==> src/rtl/uart_rx_fifo.sv <==
// Buffered UART receiver: recovers frames under a runtime frame format and
// queues {frame_err, parity_err, data} entries in a show-ahead FIFO.
module uart_rx_fifo #(
  parameter int unsigned DATA_W     = 8,
  parameter int unsigned FIFO_DEPTH = 16,
  parameter int unsigned CNT_W      = 32
) (
  input  logic                               clk,
  input  logic                               rst,
  input  logic [CNT_W-1:0]                   cfg_baud_div,
  input  logic [3:0]                         cfg_data_bits,
  input  logic                               cfg_parity_en,
  input  logic                               cfg_odd_parity,
  input  logic                               cfg_two_stop,
  input  logic                               cfg_lsb_first,
  input  logic                               rx,
  output logic [DATA_W-1:0]                  rx_data,
  output logic                               rx_parity_err,
  output logic                               rx_frame_err,
  output logic                               rx_valid,
  input  logic                               rx_ready,
  output logic [$clog2(FIFO_DEPTH+1)-1:0]    fifo_level,
  output logic                               overrun,
  input  logic                               overrun_clr,
  output logic                               rx_busy
);

  localparam int unsigned PTR_W = $clog2(FIFO_DEPTH);
  localparam int unsigned LVL_W = $clog2(FIFO_DEPTH + 1);
  localparam int unsigned ENT_W = DATA_W + 2;

  localparam logic [2:0] ST_IDLE      = 3'd0;
  localparam logic [2:0] ST_START     = 3'd1;
  localparam logic [2:0] ST_DATA      = 3'd2;
  localparam logic [2:0] ST_PARITY    = 3'd3;
  localparam logic [2:0] ST_STOP1     = 3'd4;
  localparam logic [2:0] ST_STOP2     = 3'd5;
  localparam logic [2:0] ST_WAIT_IDLE = 3'd6;

  logic             rx_m, rx_s, rx_p;
  logic [2:0]       state_q, state_d;
  logic [CNT_W-1:0] cnt_q;
  logic [3:0]       bit_idx_q;
  logic [DATA_W-1:0] data_q;
  logic             par_err_q, frame_err_q;

  logic [CNT_W-1:0] sh_div_q;
  logic [3:0]       sh_bits_q;
  logic             sh_par_q, sh_odd_q, sh_two_q, sh_lsb_q;

  logic             start_edge_c, tick_c, push_c, fe_c, exp_par_c;

  logic [ENT_W-1:0] mem [FIFO_DEPTH];
  logic [PTR_W-1:0] wr_ptr_q, rd_ptr_q, rd_ptr_d;
  logic [LVL_W-1:0] count_q, count_d;
  logic [ENT_W-1:0] head_q, head_d, payload_c;
  logic             pop_c, full_c, wr_en_c, ovr_set_c;

  // Metastability guard plus one history flop for start-edge detection
  always_ff @(posedge clk) begin
    if (rst) begin
      rx_m <= 1'b1;
      rx_s <= 1'b1;
      rx_p <= 1'b1;
    end else begin
      rx_m <= rx;
      rx_s <= rx_m;
      rx_p <= rx_s;
    end
  end

  assign start_edge_c = ~rx_s & rx_p;
  assign tick_c       = (cnt_q == '0);
  assign exp_par_c    = sh_odd_q ? ~^data_q : ^data_q;

  always_comb begin
    state_d = state_q;
    push_c  = 1'b0;
    fe_c    = frame_err_q;
    case (state_q)
      ST_IDLE:   if (start_edge_c) state_d = ST_START;
      ST_START:  if (tick_c) state_d = rx_s ? ST_IDLE : ST_DATA;
      ST_DATA: begin
        if (tick_c && (bit_idx_q == sh_bits_q - 4'd1))
          state_d = sh_par_q ? ST_PARITY : ST_STOP1;
      end
      ST_PARITY: if (tick_c) state_d = ST_STOP1;
      ST_STOP1, ST_STOP2: begin
        if (tick_c) begin
          fe_c = frame_err_q | ~rx_s;
          if (state_q == ST_STOP1 && sh_two_q) begin
            state_d = ST_STOP2;
          end else begin
            push_c  = 1'b1;
            // A line still low after a bad stop is a break: swallow it once
            state_d = (fe_c && !rx_s) ? ST_WAIT_IDLE : ST_IDLE;
          end
        end
      end
      ST_WAIT_IDLE: if (rx_s) state_d = ST_IDLE;
      default:   state_d = ST_IDLE;
    endcase
  end

  always_ff @(posedge clk) begin
    if (rst) begin
      state_q     <= ST_IDLE;
      cnt_q       <= '0;
      bit_idx_q   <= '0;
      data_q      <= '0;
      par_err_q   <= 1'b0;
      frame_err_q <= 1'b0;
      sh_div_q    <= '0;
      sh_bits_q   <= '0;
      sh_par_q    <= 1'b0;
      sh_odd_q    <= 1'b0;
      sh_two_q    <= 1'b0;
      sh_lsb_q    <= 1'b0;
      rx_busy     <= 1'b0;
    end else begin
      state_q <= state_d;
      rx_busy <= (state_d != ST_IDLE);
      if (state_q == ST_IDLE && start_edge_c) begin
        cnt_q       <= cfg_baud_div >> 1;
        sh_div_q    <= cfg_baud_div;
        sh_bits_q   <= cfg_data_bits;
        sh_par_q    <= cfg_parity_en;
        sh_odd_q    <= cfg_odd_parity;
        sh_two_q    <= cfg_two_stop;
        sh_lsb_q    <= cfg_lsb_first;
        bit_idx_q   <= '0;
        data_q      <= '0;
        par_err_q   <= 1'b0;
        frame_err_q <= 1'b0;
      end else if (tick_c) begin
        cnt_q <= sh_div_q;
        case (state_q)
          ST_DATA: begin
            if (sh_lsb_q) data_q <= data_q | (DATA_W'(rx_s) << bit_idx_q);
            else          data_q <= {data_q[DATA_W-2:0], rx_s};
            bit_idx_q <= bit_idx_q + 4'd1;
          end
          ST_PARITY:          par_err_q   <= (rx_s != exp_par_c);
          ST_STOP1, ST_STOP2: frame_err_q <= fe_c;
          default: ;
        endcase
      end else begin
        cnt_q <= cnt_q - CNT_W'(1);
      end
    end
  end

  // FIFO bookkeeping; a full FIFO still accepts when a pop frees a slot
  always_comb begin
    pop_c     = (count_q != '0) & rx_ready;
    full_c    = (count_q == LVL_W'(FIFO_DEPTH));
    wr_en_c   = push_c & (~full_c | pop_c);
    ovr_set_c = push_c & full_c & ~pop_c;
    payload_c = {fe_c, par_err_q, data_q};
    rd_ptr_d  = pop_c ? rd_ptr_q + PTR_W'(1) : rd_ptr_q;
    count_d   = count_q + LVL_W'(wr_en_c) - LVL_W'(pop_c);
    head_d    = '0;
    if (count_d != '0) begin
      if (wr_en_c && (wr_ptr_q == rd_ptr_d)) head_d = payload_c;
      else                                   head_d = mem[rd_ptr_d];
    end
  end

  always_ff @(posedge clk) begin
    if (wr_en_c) mem[wr_ptr_q] <= payload_c;
  end

  always_ff @(posedge clk) begin
    if (rst) begin
      wr_ptr_q <= '0;
      rd_ptr_q <= '0;
      count_q  <= '0;
      head_q   <= '0;
      rx_valid <= 1'b0;
      overrun  <= 1'b0;
    end else begin
      if (wr_en_c) wr_ptr_q <= wr_ptr_q + PTR_W'(1);
      rd_ptr_q <= rd_ptr_d;
      count_q  <= count_d;
      head_q   <= head_d;
      rx_valid <= (count_d != '0);
      if (ovr_set_c)        overrun <= 1'b1;
      else if (overrun_clr) overrun <= 1'b0;
    end
  end

  assign fifo_level = count_q;
  assign {rx_frame_err, rx_parity_err, rx_data} = head_q;

endmodule
==> config.mk <==
export PLATFORM = ihp-sg13g2
export DESIGN_NAME = uart_rx_fifo
export DESIGN_NICKNAME = d
export VERILOG_FILES = /design/src/rtl/uart_rx_fifo.sv
export SDC_FILE = /design/constraint.sdc
export NUM_CORES = 1
export LEC_CHECK = 0
export BUFFER_PORTS_ARGS = -buffer_cell sg13g2_buf_4
export CAP_MARGIN = 20
export CORE_ASPECT_RATIO = 1.2
export CORE_UTILIZATION = 62
export CTS_BUF_LIST = sg13g2_buf_8
export CTS_CLUSTER_DIAMETER = 60
export CTS_CLUSTER_SIZE = 5
export DETAILED_ROUTE_END_ITERATION = 8
export GPL_ROUTABILITY_DRIVEN = 0
export MAX_ROUTING_LAYER = Metal4
export PLACE_DENSITY = 0.83
export SLEW_MARGIN = 40
export SYNTH_ARGS = -nofsm -noshare
export SYNTH_HDL_FRONTEND = slang
export SYNTH_SLANG_ARGS = --single-unit
==> constraint.sdc <==
create_clock -name clk -period 2.3 [get_ports clk]
set_input_delay 0.345 -clock clk [delete_from_list [all_inputs] [get_ports clk]]
set_output_delay 0.345 -clock clk [all_outputs]
set_load 0.01 [all_outputs]
== After elaboration in Yosys (flattened, before gate mapping) ==
Memories as Yosys holds them, arrays and structs flattened. A register that Yosys moved wholly into a read port is not among the register bits.
Index checks and enable logic that the tools add are counted.

* Register bits: 108
* Memories kept: 1
* Memory bits (writable): 160
* Word-level logic and storage cells: 96
* Input bits: 45

{| class="wikitable"
|+ Memory list
! memory !! depth !! width !! read ports !! clocked after memory_dff !! wr ports !! RTL line !! text
|-
| mem || 16 || 10 || 1 || 1 || 1 || 53 || <nowiki>logic [ENT_W-1:0] mem [FIFO_DEPTH];</nowiki>
|}

* $add $sub $neg: 7
* Muxes and demuxes: 25
* Eq/ne operators: 9
* Shift-type cells: 1
* Reductions and logical operators: 19
* Bitwise operators: 12

{| class="wikitable"
|+ Operators by type and width
! kind !! number
|-
| $logic_not 32->1 || 1
|-
| $mux 32 || 1
|-
| $sub 32x1->32 const B || 1
|-
| $mux 31 || 1
|-
| $mux 3 || 9
|-
| $pmux 3 s6 || 1
|-
| $add 4x1->4 const B || 3
|-
| $mux 1 || 10
|-
| $reduce_bool 5->1 || 2
|-
| $eq 3x3->1 const B || 3
|-
| $mux 8 || 1
|-
| $or 8x8->8 || 1
|-
| $reduce_xnor 8->1 || 1
|-
| $reduce_xor 8->1 || 1
|-
| $shl 1x4->8 || 1
|-
| $eq 3x2->1 const B || 2
|-
| $reduce_and 2->1 || 3
|-
| $reduce_or 2->1 || 3
|-
| $add 5x1->5 || 1
|-
| $and 1x1->1 || 5
|-
| $eq 5x5->1 const B || 1
|-
| $sub 5x1->5 || 1
|-
| $eq 4x4->1 || 1
|-
| $logic_and 1x1->1 || 4
|-
| 11 further kinds || 15
|}

== Logic depth before layout (Yosys ltp) ==
Gate-level depths: netlist of the first run.

* Depth after elaboration: 11
* Depth in mapped cells: 13

== Worst setup path after synthesis of the first run ==
Ideal clock, no wire load.

* Kind: flip-flop to flip-flop
* Start: register cnt_q[0]
* End: memory mem[10][7] in the netlist's numbering
* Arrival time: 1.811 ns
* Buffers on the path: 4
* Required time: 2.178 ns
* Cell stages (with the launch flop): 12
* Clock period less this slack: 1.933 ns
* Setup time: 0.122 ns
* Slack: 0.367 ns
* Cells stage by stage: dfrbpq_1 or4_1 buf_4 or3_1 buf_4 or3_1 buf_4 nor3_2 nand4_1 nor3_2 buf_8 mux2_1

* Cells in the longest elaborated chain, start to end: 6

{| class="wikitable"
|+ RTL lines
! what !! RTL line !! text
|-
| start, declared || 42 || <nowiki>logic [CNT_W-1:0] cnt_q;</nowiki>
|-
| start signal, assigned || 124 || <nowiki>cnt_q <= cfg_baud_div >> 1;</nowiki>
|-
| start signal, assigned || 136 || <nowiki>cnt_q <= sh_div_q;</nowiki>
|-
| start signal, assigned || 148 || <nowiki>cnt_q <= cnt_q - CNT_W'(1);</nowiki>
|-
| $logic_not 32->1 || 73 || <nowiki>assign tick_c = (cnt_q == '0);</nowiki>
|-
| $mux 1 || 89 || <nowiki>if (tick_c) begin</nowiki>
|-
| $mux 1 || 80 || <nowiki>case (state_q)</nowiki>
|-
| $and 1x1->1 || 157 || <nowiki>wr_en_c = push_c & (~full_c | pop_c);</nowiki>
|-
| $mux 1 || 170 || <nowiki>if (wr_en_c) mem[wr_ptr_q] <= payload_c;</nowiki>
|-
| $mux 1 (implied by the code) || 170 ||
|-
| end, declared || 53 ||
|}

No other way between the ends.

== Final worst setup path of the first run ==
* Start: register cnt_q[20]
* End: memory mem[6][5] in the netlist's numbering

The elaborated chain is that of the path after synthesis.

==> results of run 1 <==
[power by group]
part	internal [W]	total (W)	switching, W
Sequential	0.00702	0.00720	0.000183
Clock	0.00207	0.00340	0.00133
Combinational	0.00105	0.00247	0.00142
[layout by cell type (no fill, tap or decap), drive strengths merged, types with 9 or more instances in the layout]
master and n:
a221oi 22, nand3 30, nor4 22, nor3 30
dfrbpq 278, nand2b 94, inv 22, a22oi 20
o21ai 167, nor2b 23, and2 26, xor2 16
nor2 74, buf 307, a21o 14, xnor2 34
nand4 9, mux2 178, a21oi 123, nand2 127
tiehi 278
[metal layers]
metal | up-vias | global-route usage, % | routed length [um]
Metal3 | 424 | 15.8 | 19100
Metal1 | 5964 | - | -
Metal5 | - | - | 0
Metal2 | 5297 | 30.1 | 27600
Metal4 | 0 | 0.505 | 2860
[cell type report]
class	instances	area (um2)
Multi-Input combinational cell	1035	11400
Clock inverter	2	10.9
Timing Repair Buffer	242	2390
Sequential cell	278	13600
Fill cell	1814	10700
Tie cell	278	2020
Inverter	20	109
Clock buffer	65	1530
[worst max path at each step]
stage | startpoint | endpoint | slack [ns] | depth (start not counted)
2_1_floorplan | cnt_q[0] | mem[10][7] | 0.37 | 11
3_5_place_dp | cnt_q[20] | cnt_q[5] | 0.004 | 11
5_1_grt | cnt_q[4] | mem[6][5] | -0.009 | 8
4_1_cts | cnt_q[20] | cnt_q[5] | 0.01 | 11
3_3_place_gp | cnt_q[20] | mem[12][3] | 0.09 | 8
6_report | cnt_q[20] | mem[6][5] | 0.10 | 8
[logic make-up after synthesis]
logic type,after synthesis,share of synthesized area (%)
simple gates,460,15.4
mux,179,12.5
flops,278,51.9
other cells,1,0.0277
buf+inv,157,4.70
compound gates,346,12.7
xor+xnor,50,2.77
[sequential cells by signal, indices dropped and copies added (netlist names), 3 cells and up]
register and flops:
sh_div_q 32, rd_ptr_q 4, sh_bits_q 4, cnt_q 32, fifo_level 5, head_q 10
wr_ptr_q 4, bit_idx_q 4, mem 160, data_q 8, state_q 3
[timing repair]
| action | CTS | global route |
|---|---|---|
| resized for setup | 0 | 6 |
| endpoints found under the setup margin | 0 | 83 |
| hold endpoints to repair | 0 | 0 |
| setup buffers | 0 | 10 |
[critical path: stages, from the launching register on]
cell	delay, ns
sg13g2_dfrbpq_1	0.21
sg13g2_nor4_1	0.24
sg13g2_nand4_1	0.25
sg13g2_or3_1	0.21
sg13g2_nor3_2	0.17
sg13g2_nand2_1	0.18
sg13g2_nor4_2	0.40
sg13g2_buf_4	0.24
sg13g2_mux2_1	0.17
[cells in the mapped netlist, drive strengths merged]
cell and number:
a21o 14, nor4 22, nor2 74, buf 137, nand2b 94, nand3 30, o21ai 167, inv 20
and2 26, or3 5, a221oi 22, mux2 178, xor2 16, nand2 127, a21oi 123, nand3b 5
tiehi 1, nand4 9, mux4 1, nor2b 23, or2 8, and4 1, xnor2 34, dfrbpq 278
a22oi 20, or4 4, and3 2, nor3 30
[through the flow]
| stage | utilization [%] | setup slack, ns | hold WS, ns | instance area (um2) |
|---|---|---|---|---|
| after floorplan | - | 0.367 | 0.266 | 28300 |
| after global placement | 70.5 | 0.0890 | 0.271 | 29400 |
| after detailed placement | 70.5 | 0.00404 | 0.281 | 29400 |
| after CTS | 74.2 | 0.0130 | 0.157 | 31000 |
| after global routing | 74.4 | -0.00901 | 0.146 | 31100 |
| final | 74.4 | 0.104 | 0.190 | 31100 |
==> impl.org, run 1 <==
** Yosys
- Proportion of netlist area held by the largest area contributor :: 51.9%
- In the synthesized netlist, the number of instances is 1471.
- Total standard cell area after synthesis :: 0.0262 mm2
- Number of warning messages in the yosys log :: 1
- Largest cells by area after synthesis :: sg13g2_dfrbpq_1 (52%), sg13g2_mux2_1 (12%), sg13g2_o21ai_1 (5.8%)
- Number of synthesized register bits :: 278
- Yosys top cell by area :: sg13g2_dfrbpq_1
- Average cell area after synthesis :: 17.8 um2
- Synthesis instantiated 34 different standard cells from the library.
- Sequential cell area fraction in the yosys report :: 51.9%

** Power
- Across the VDD grid, the largest voltage drop is 5.34 mV.
- In this run the power density over the cells is 421 mW/mm2.
- Summed over all cells, the static leakage comes to 845 nW.
- PnR Total Power :: 0.0131 W

** Timing
- Setup violations remaining at the end of the flow were counted as 0.
- The number of max-slew violations in the final report is 0.
- The clock period could shrink to 2.20 ns.
- Period Utilization, post-route :: 95.5%
- The max-fanout violation count came to 0.
- For the pin with the worst max-slew slack, the measured transition is 0.442 ns.
- Worst-case headroom to the max-slew limit :: 82.4%
- The count of final hold-check violations came to 0.
- Top achievable clock speed :: 455 MHz
- Setup total negative slack on the finished layout was measured at 0 ns.
- Setup repair after global routing could not meet its margin everywhere.
- Clock Skew :: 0.0146 ns

** Cells and area
- Of the cells placed in the final design, the portion with a size suffix greater than 1 is 9.22%.
- For this run, the post-layout net count is 1965.
- Relative to the synthesized area, the layout overhead comes to 18.4%.
- Number of antenna repair diodes :: 0
- Post-route insts no fill :: 1920

** Critical path
- Crit. End Element :: register
- Reg-to-Reg End :: mem[6][5]
- Of all nets on the critical path, the largest fanout is 6.
- Critical path type :: reg2reg
- Worst path required time :: 2.48 ns
- Measured in cells, the most critical reg-to-reg path has a length of 8.
- R2R Path Start :: cnt_q[20]
- The worst setup path is launched from a register.
- Data on the critical path arrives at its endpoint at 2.38 ns.
- The worst register-to-register path has a setup slack of 0.10 ns.

** Global route
- Grt total ovfl :: 0
- The via count of the first global-routing pass was 11600.
- Wire length of the first global-routing pass :: 78500 um
- Total routing resource utilization after global routing :: 15.5%
- The initial antenna violation count is 0.
- Entering global routing, the biggest net connects 9 pins.

** Clock tree
- Clk sinks :: 278
- The cell sitting at the root of the clock tree is a sg13g2_buf_8.
- Buffers inserted during clock tree synthesis total 65.
- CTS tree :: built
- The clock passes through at most 3 buffers.
- Clock-pin slew on the worst setup and hold paths :: 0.03 ns
- Clock latency on the worst-skew pair :: 0.30 ns
- Number of levels the H-tree was split into :: 3
- The number of hold buffers added after CTS was 0.

** Min path
- The path with the worst hold slack has its endpoint at fifo_level[1].
- Start point of the worst min-delay path :: rst
- Worst Hold Depth :: 2
- The path class of the tightest hold or removal check is in2reg.

** Drt
- After detailed routing, the average wire length per cell comes to 25.8 um.
- After detailed routing, the total wire length is 49500 um.
- ANT nets after route :: 0
- 1st-iter DRT viols :: 795
- Detailed-router iteration count before antenna repair :: 5
- Avg Vias per Cell :: 6.09
- Detailed-route via count :: 11700
- Remaining routing DRC violations :: 0

** Floorplan
- Die area :: 0.0580 mm2
- Row count :: 59
- The core region is 0.0417 mm2.
- In this run the horizontal extent of the chip is 223 um.
- Initial standard-cell utilization of the core :: 62.9%
- Count of boundary I/O pins :: 63
- Die Height :: 260 um
- For this floorplan the total number of well-tap instances is 0.

** Placed design
- Count of placed standard cells including taps :: 1843
- HPWL after detailed placement :: 37900 um
- Number of I/O port buffers :: 62

** Outcome
- Outcome :: completed

** Job
- Max-cap violations in this run came to 0.
Power figures use the tool's default switching activity.
==> run 2: changes to the inputs <==
--- a/config.mk
+++ b/config.mk
@@ -14,8 +14,10 @@
 export CTS_CLUSTER_SIZE = 5
 export DETAILED_ROUTE_END_ITERATION = 8
 export GPL_ROUTABILITY_DRIVEN = 0
+export GPL_TIMING_DRIVEN = 1
 export MAX_ROUTING_LAYER = Metal4
 export PLACE_DENSITY = 0.83
+export RECOVER_POWER = 100
 export SLEW_MARGIN = 40
 export SYNTH_ARGS = -nofsm -noshare
 export SYNTH_HDL_FRONTEND = slang
==> run 2 against run 1 <==
Against the previous run:
- via count fell by 0.45%
- clock power hardly changed
- total power down 0.16%
- fmax fell by 1.1%
- first-iteration DRC count decreased by 0.50%
==> impl.org, run 2 (synthesized netlist as in run 1, its figures left out) <==
** Outcome
- Outcome :: completed

** Timing
- Setup repair after global routing could not meet its margin everywhere.
- Final Setup Violations :: 0
- Transition at the pin with the smallest max-transition slack :: 0.445 ns
- The routed design could run at a clock period as short as 2.22 ns.
- Pins over their fanout limit :: 0
- The number of max-slew violations in the final report came to 0.
- Final Hold Fails :: 0
- Top achievable clock speed :: 450 MHz
- Clock Skew :: 0.0154 ns
- Final WS setup :: 0.0795 ns
- Setup_tns :: 0 ns
- Headroom to the max-slew limit came out at 82.3%.
- Period Utilization, post-route :: 96.5%

** Drt
- For this run, design rule violations remaining after detail routing come to 0.
- The count of nets left with antenna violations once routing finished came out at 0.
- Wl on Metal2 :: 27700 um
- The final layout contains routed wiring with a total length of 49700 um.
- Wire length on Metal4 :: 2830 um
- 1st-iter DRT viols :: 791
- Metal3 WL :: 19100 um
- The first detailed-routing pass took 5 iterations.
- Detailed-route via count :: 11600
- Avg Vias per Cell :: 6.06
- Average detailed-routed wire length per instance :: 25.9 um

** Cells and area
- The register with the most flip-flops in the layout has 160 of them.
- The largest registers in the layout are mem: 160 flops, cnt_q: 32 flops, sh_div_q: 32 flops.
- In the final layout, the share of cells above drive strength 1 is 8.07%.
- Number of antenna repair diodes :: 0
- The top cell types in the final layout, fill and taps aside, are sg13g2_dfrbpq_1 (278), sg13g2_tiehi (278), sg13g2_mux2_1 (178), sg13g2_o21ai_1 (167), sg13g2_buf_1 (150).
- For this run, the post-layout net count is 1965.
- Compared with the post-synthesis result, the final layout area differs by 18.2%.
- Top register by number of flip-flops :: mem
- Layout Utilization :: 74.3%

** Clock tree
- Total clock buffers created by CTS :: 65
- Clock-pin slew on the worst setup and hold paths :: 0.03 ns
- Clk root buf :: sg13g2_buf_8
- In this run the deepest clock path goes through 3 buffers.
- Clock latency on the worst-skew pair :: 0.30 ns
- Counting every sink on the clock net gives 278.
- Number of levels the H-tree was split into :: 3
- TritonCTS built the clock tree.

** Power
- Peak supply drop :: 5.36 mV
- Leakage :: 843 nW
- Combinational group share of total power :: 18.9%
- In this run, flip-flops and latches consume 55.1% of the power.
- Power share of the clock group :: 26.0%
- Summed over all nets, the switching power comes to 0.00293 W.
- Dividing total power by cell area gives a power density of 421 mW/mm2.
- Net switching share of the total power :: 22.5%
- Cell internal power dissipation :: 0.0101 W

** Global route
- Routing usage on Metal2 :: 30.1%
- Entering global routing, the biggest net connects 9 pins.
- Grt peak-use layer :: Metal2
- Fraction of Metal4 tracks used by global routing :: 0.505%
- The total overflow left after global routing is 0.
- The first global-routing pass estimated 78500 um of wire.
- Vias in the first global route :: 11600
- Total routing resource utilization after global routing :: 15.5%
- Metal3 track demand over resource :: 15.8%
- The initial antenna violation count was 0.

** Floorplan
- The floorplan step defined a core boundary enclosing 0.0417 mm2.
- Initial standard-cell utilization of the core :: 62.9%
- The die covers 0.0580 mm2.
- The die is 260 um tall.
- For this floorplan the total number of well-tap instances is 0.
- During I/O placement, the number of pins put on the boundary was 63.
- Row count :: 59
- Floorplan die width :: 223 um

** Placed design
- Number of I/O port buffers :: 62
- HPWL after detailed placement :: 37900 um
- Timing analysis after detailed placement gives a worst setup slack of 0.00404 ns.

** Critical path
- Crit-path max FO :: 6
- Critical path type :: reg2reg
- STA classifies the critical path startpoint as a register.
- STA puts the critical path data arrival time at 2.40 ns.
- Data on the critical path is required at its endpoint by 2.48 ns.
- The worst setup path is captured at a register.
- For flop-to-flop paths, the worst setup slack is 0.08 ns.

** Job
- Max-cap violations in this run came to 0.

** Min path
- The tightest min-delay check is of the in2reg type.
[run 2: cell count changes in the layout (fill, tap and decap cells not counted), sizes merged]
cell         previous run  this run
buf                   307       293
dlygate4sd2             0        14
[run 2: worst max-delay path, cell delays in order (launching register included)]
cell and delay (ns):
sg13g2_dfrbpq_1 0.21, sg13g2_nor4_1 0.24, sg13g2_nand4_1 0.25, sg13g2_or3_1 0.21, sg13g2_nor3_2 0.18, sg13g2_nand2_1 0.18
sg13g2_nor4_2 0.41, sg13g2_buf_4 0.25, sg13g2_mux2_1 0.18
[run 2: cell type report]
type                       count  area (um2)
fill                        1820       10700
sequential                   278       13600
clock inverter                 2        10.9
inverter                      20         109
clock buffer                  65        1530
tie                          278        2020
timing repair buffer         242        2350
multi-input combinational   1035       11400
[run 2: through the flow]
step / hold slack (ns) / area (um2) / total power, W / std cells
final: 0.220 / 31000 / 0.0131 / 1920
after global routing: 0.191 / 31000 / 0.0135 / 1920
after CTS: 0.157 / 31000 / 0.0130 / 1910
after detailed placement: 0.281 / 29400 / 0.00967 / 1843
after global placement: 0.271 / 29400 / 0.00958 / 1843
after floorplan: 0.266 / 28300 / 0.00887 / 1748
[run 2: path summary, 6_finish.rpt]
kind                                       from          end  cells past startpoint
worst max-delay path                  cnt_q[20]    mem[6][5]                      8
worst min-delay path            cfg_baud_div[0]  sh_div_q[0]                      3
worst max register to register        cnt_q[20]    mem[6][5]                      8
worst min register to register             rx_m         rx_s                      1
[run 2: repair_timing]
action / CTS / global route
resized for setup: 0 / 6
setup endpoints to repair: 0 / 83
hold buffers: 0 / 0
setup buffers: 0 / 10
[run 2: power groups by stage]
stage,clock [W],sequential (W),combinational (W)
global placement,0,0.00724,0.00234
global route,0.00359,0.00722,0.00271
CTS,0.00340,0.00720,0.00244
detailed placement,0,0.00725,0.00242
floorplan,0,0.00719,0.00167
finish,0.00340,0.00719,0.00246
[run 2: metal layers]
| layer | vias to the layer above | share of wire (%) |
|---|---|---|
| Metal1 | 5959 | - |
| Metal2 | 5271 | 56 |
| Metal3 | 402 | 39 |
| Metal4 | 0 | 5.7 |
| Metal5 | - | 0 |
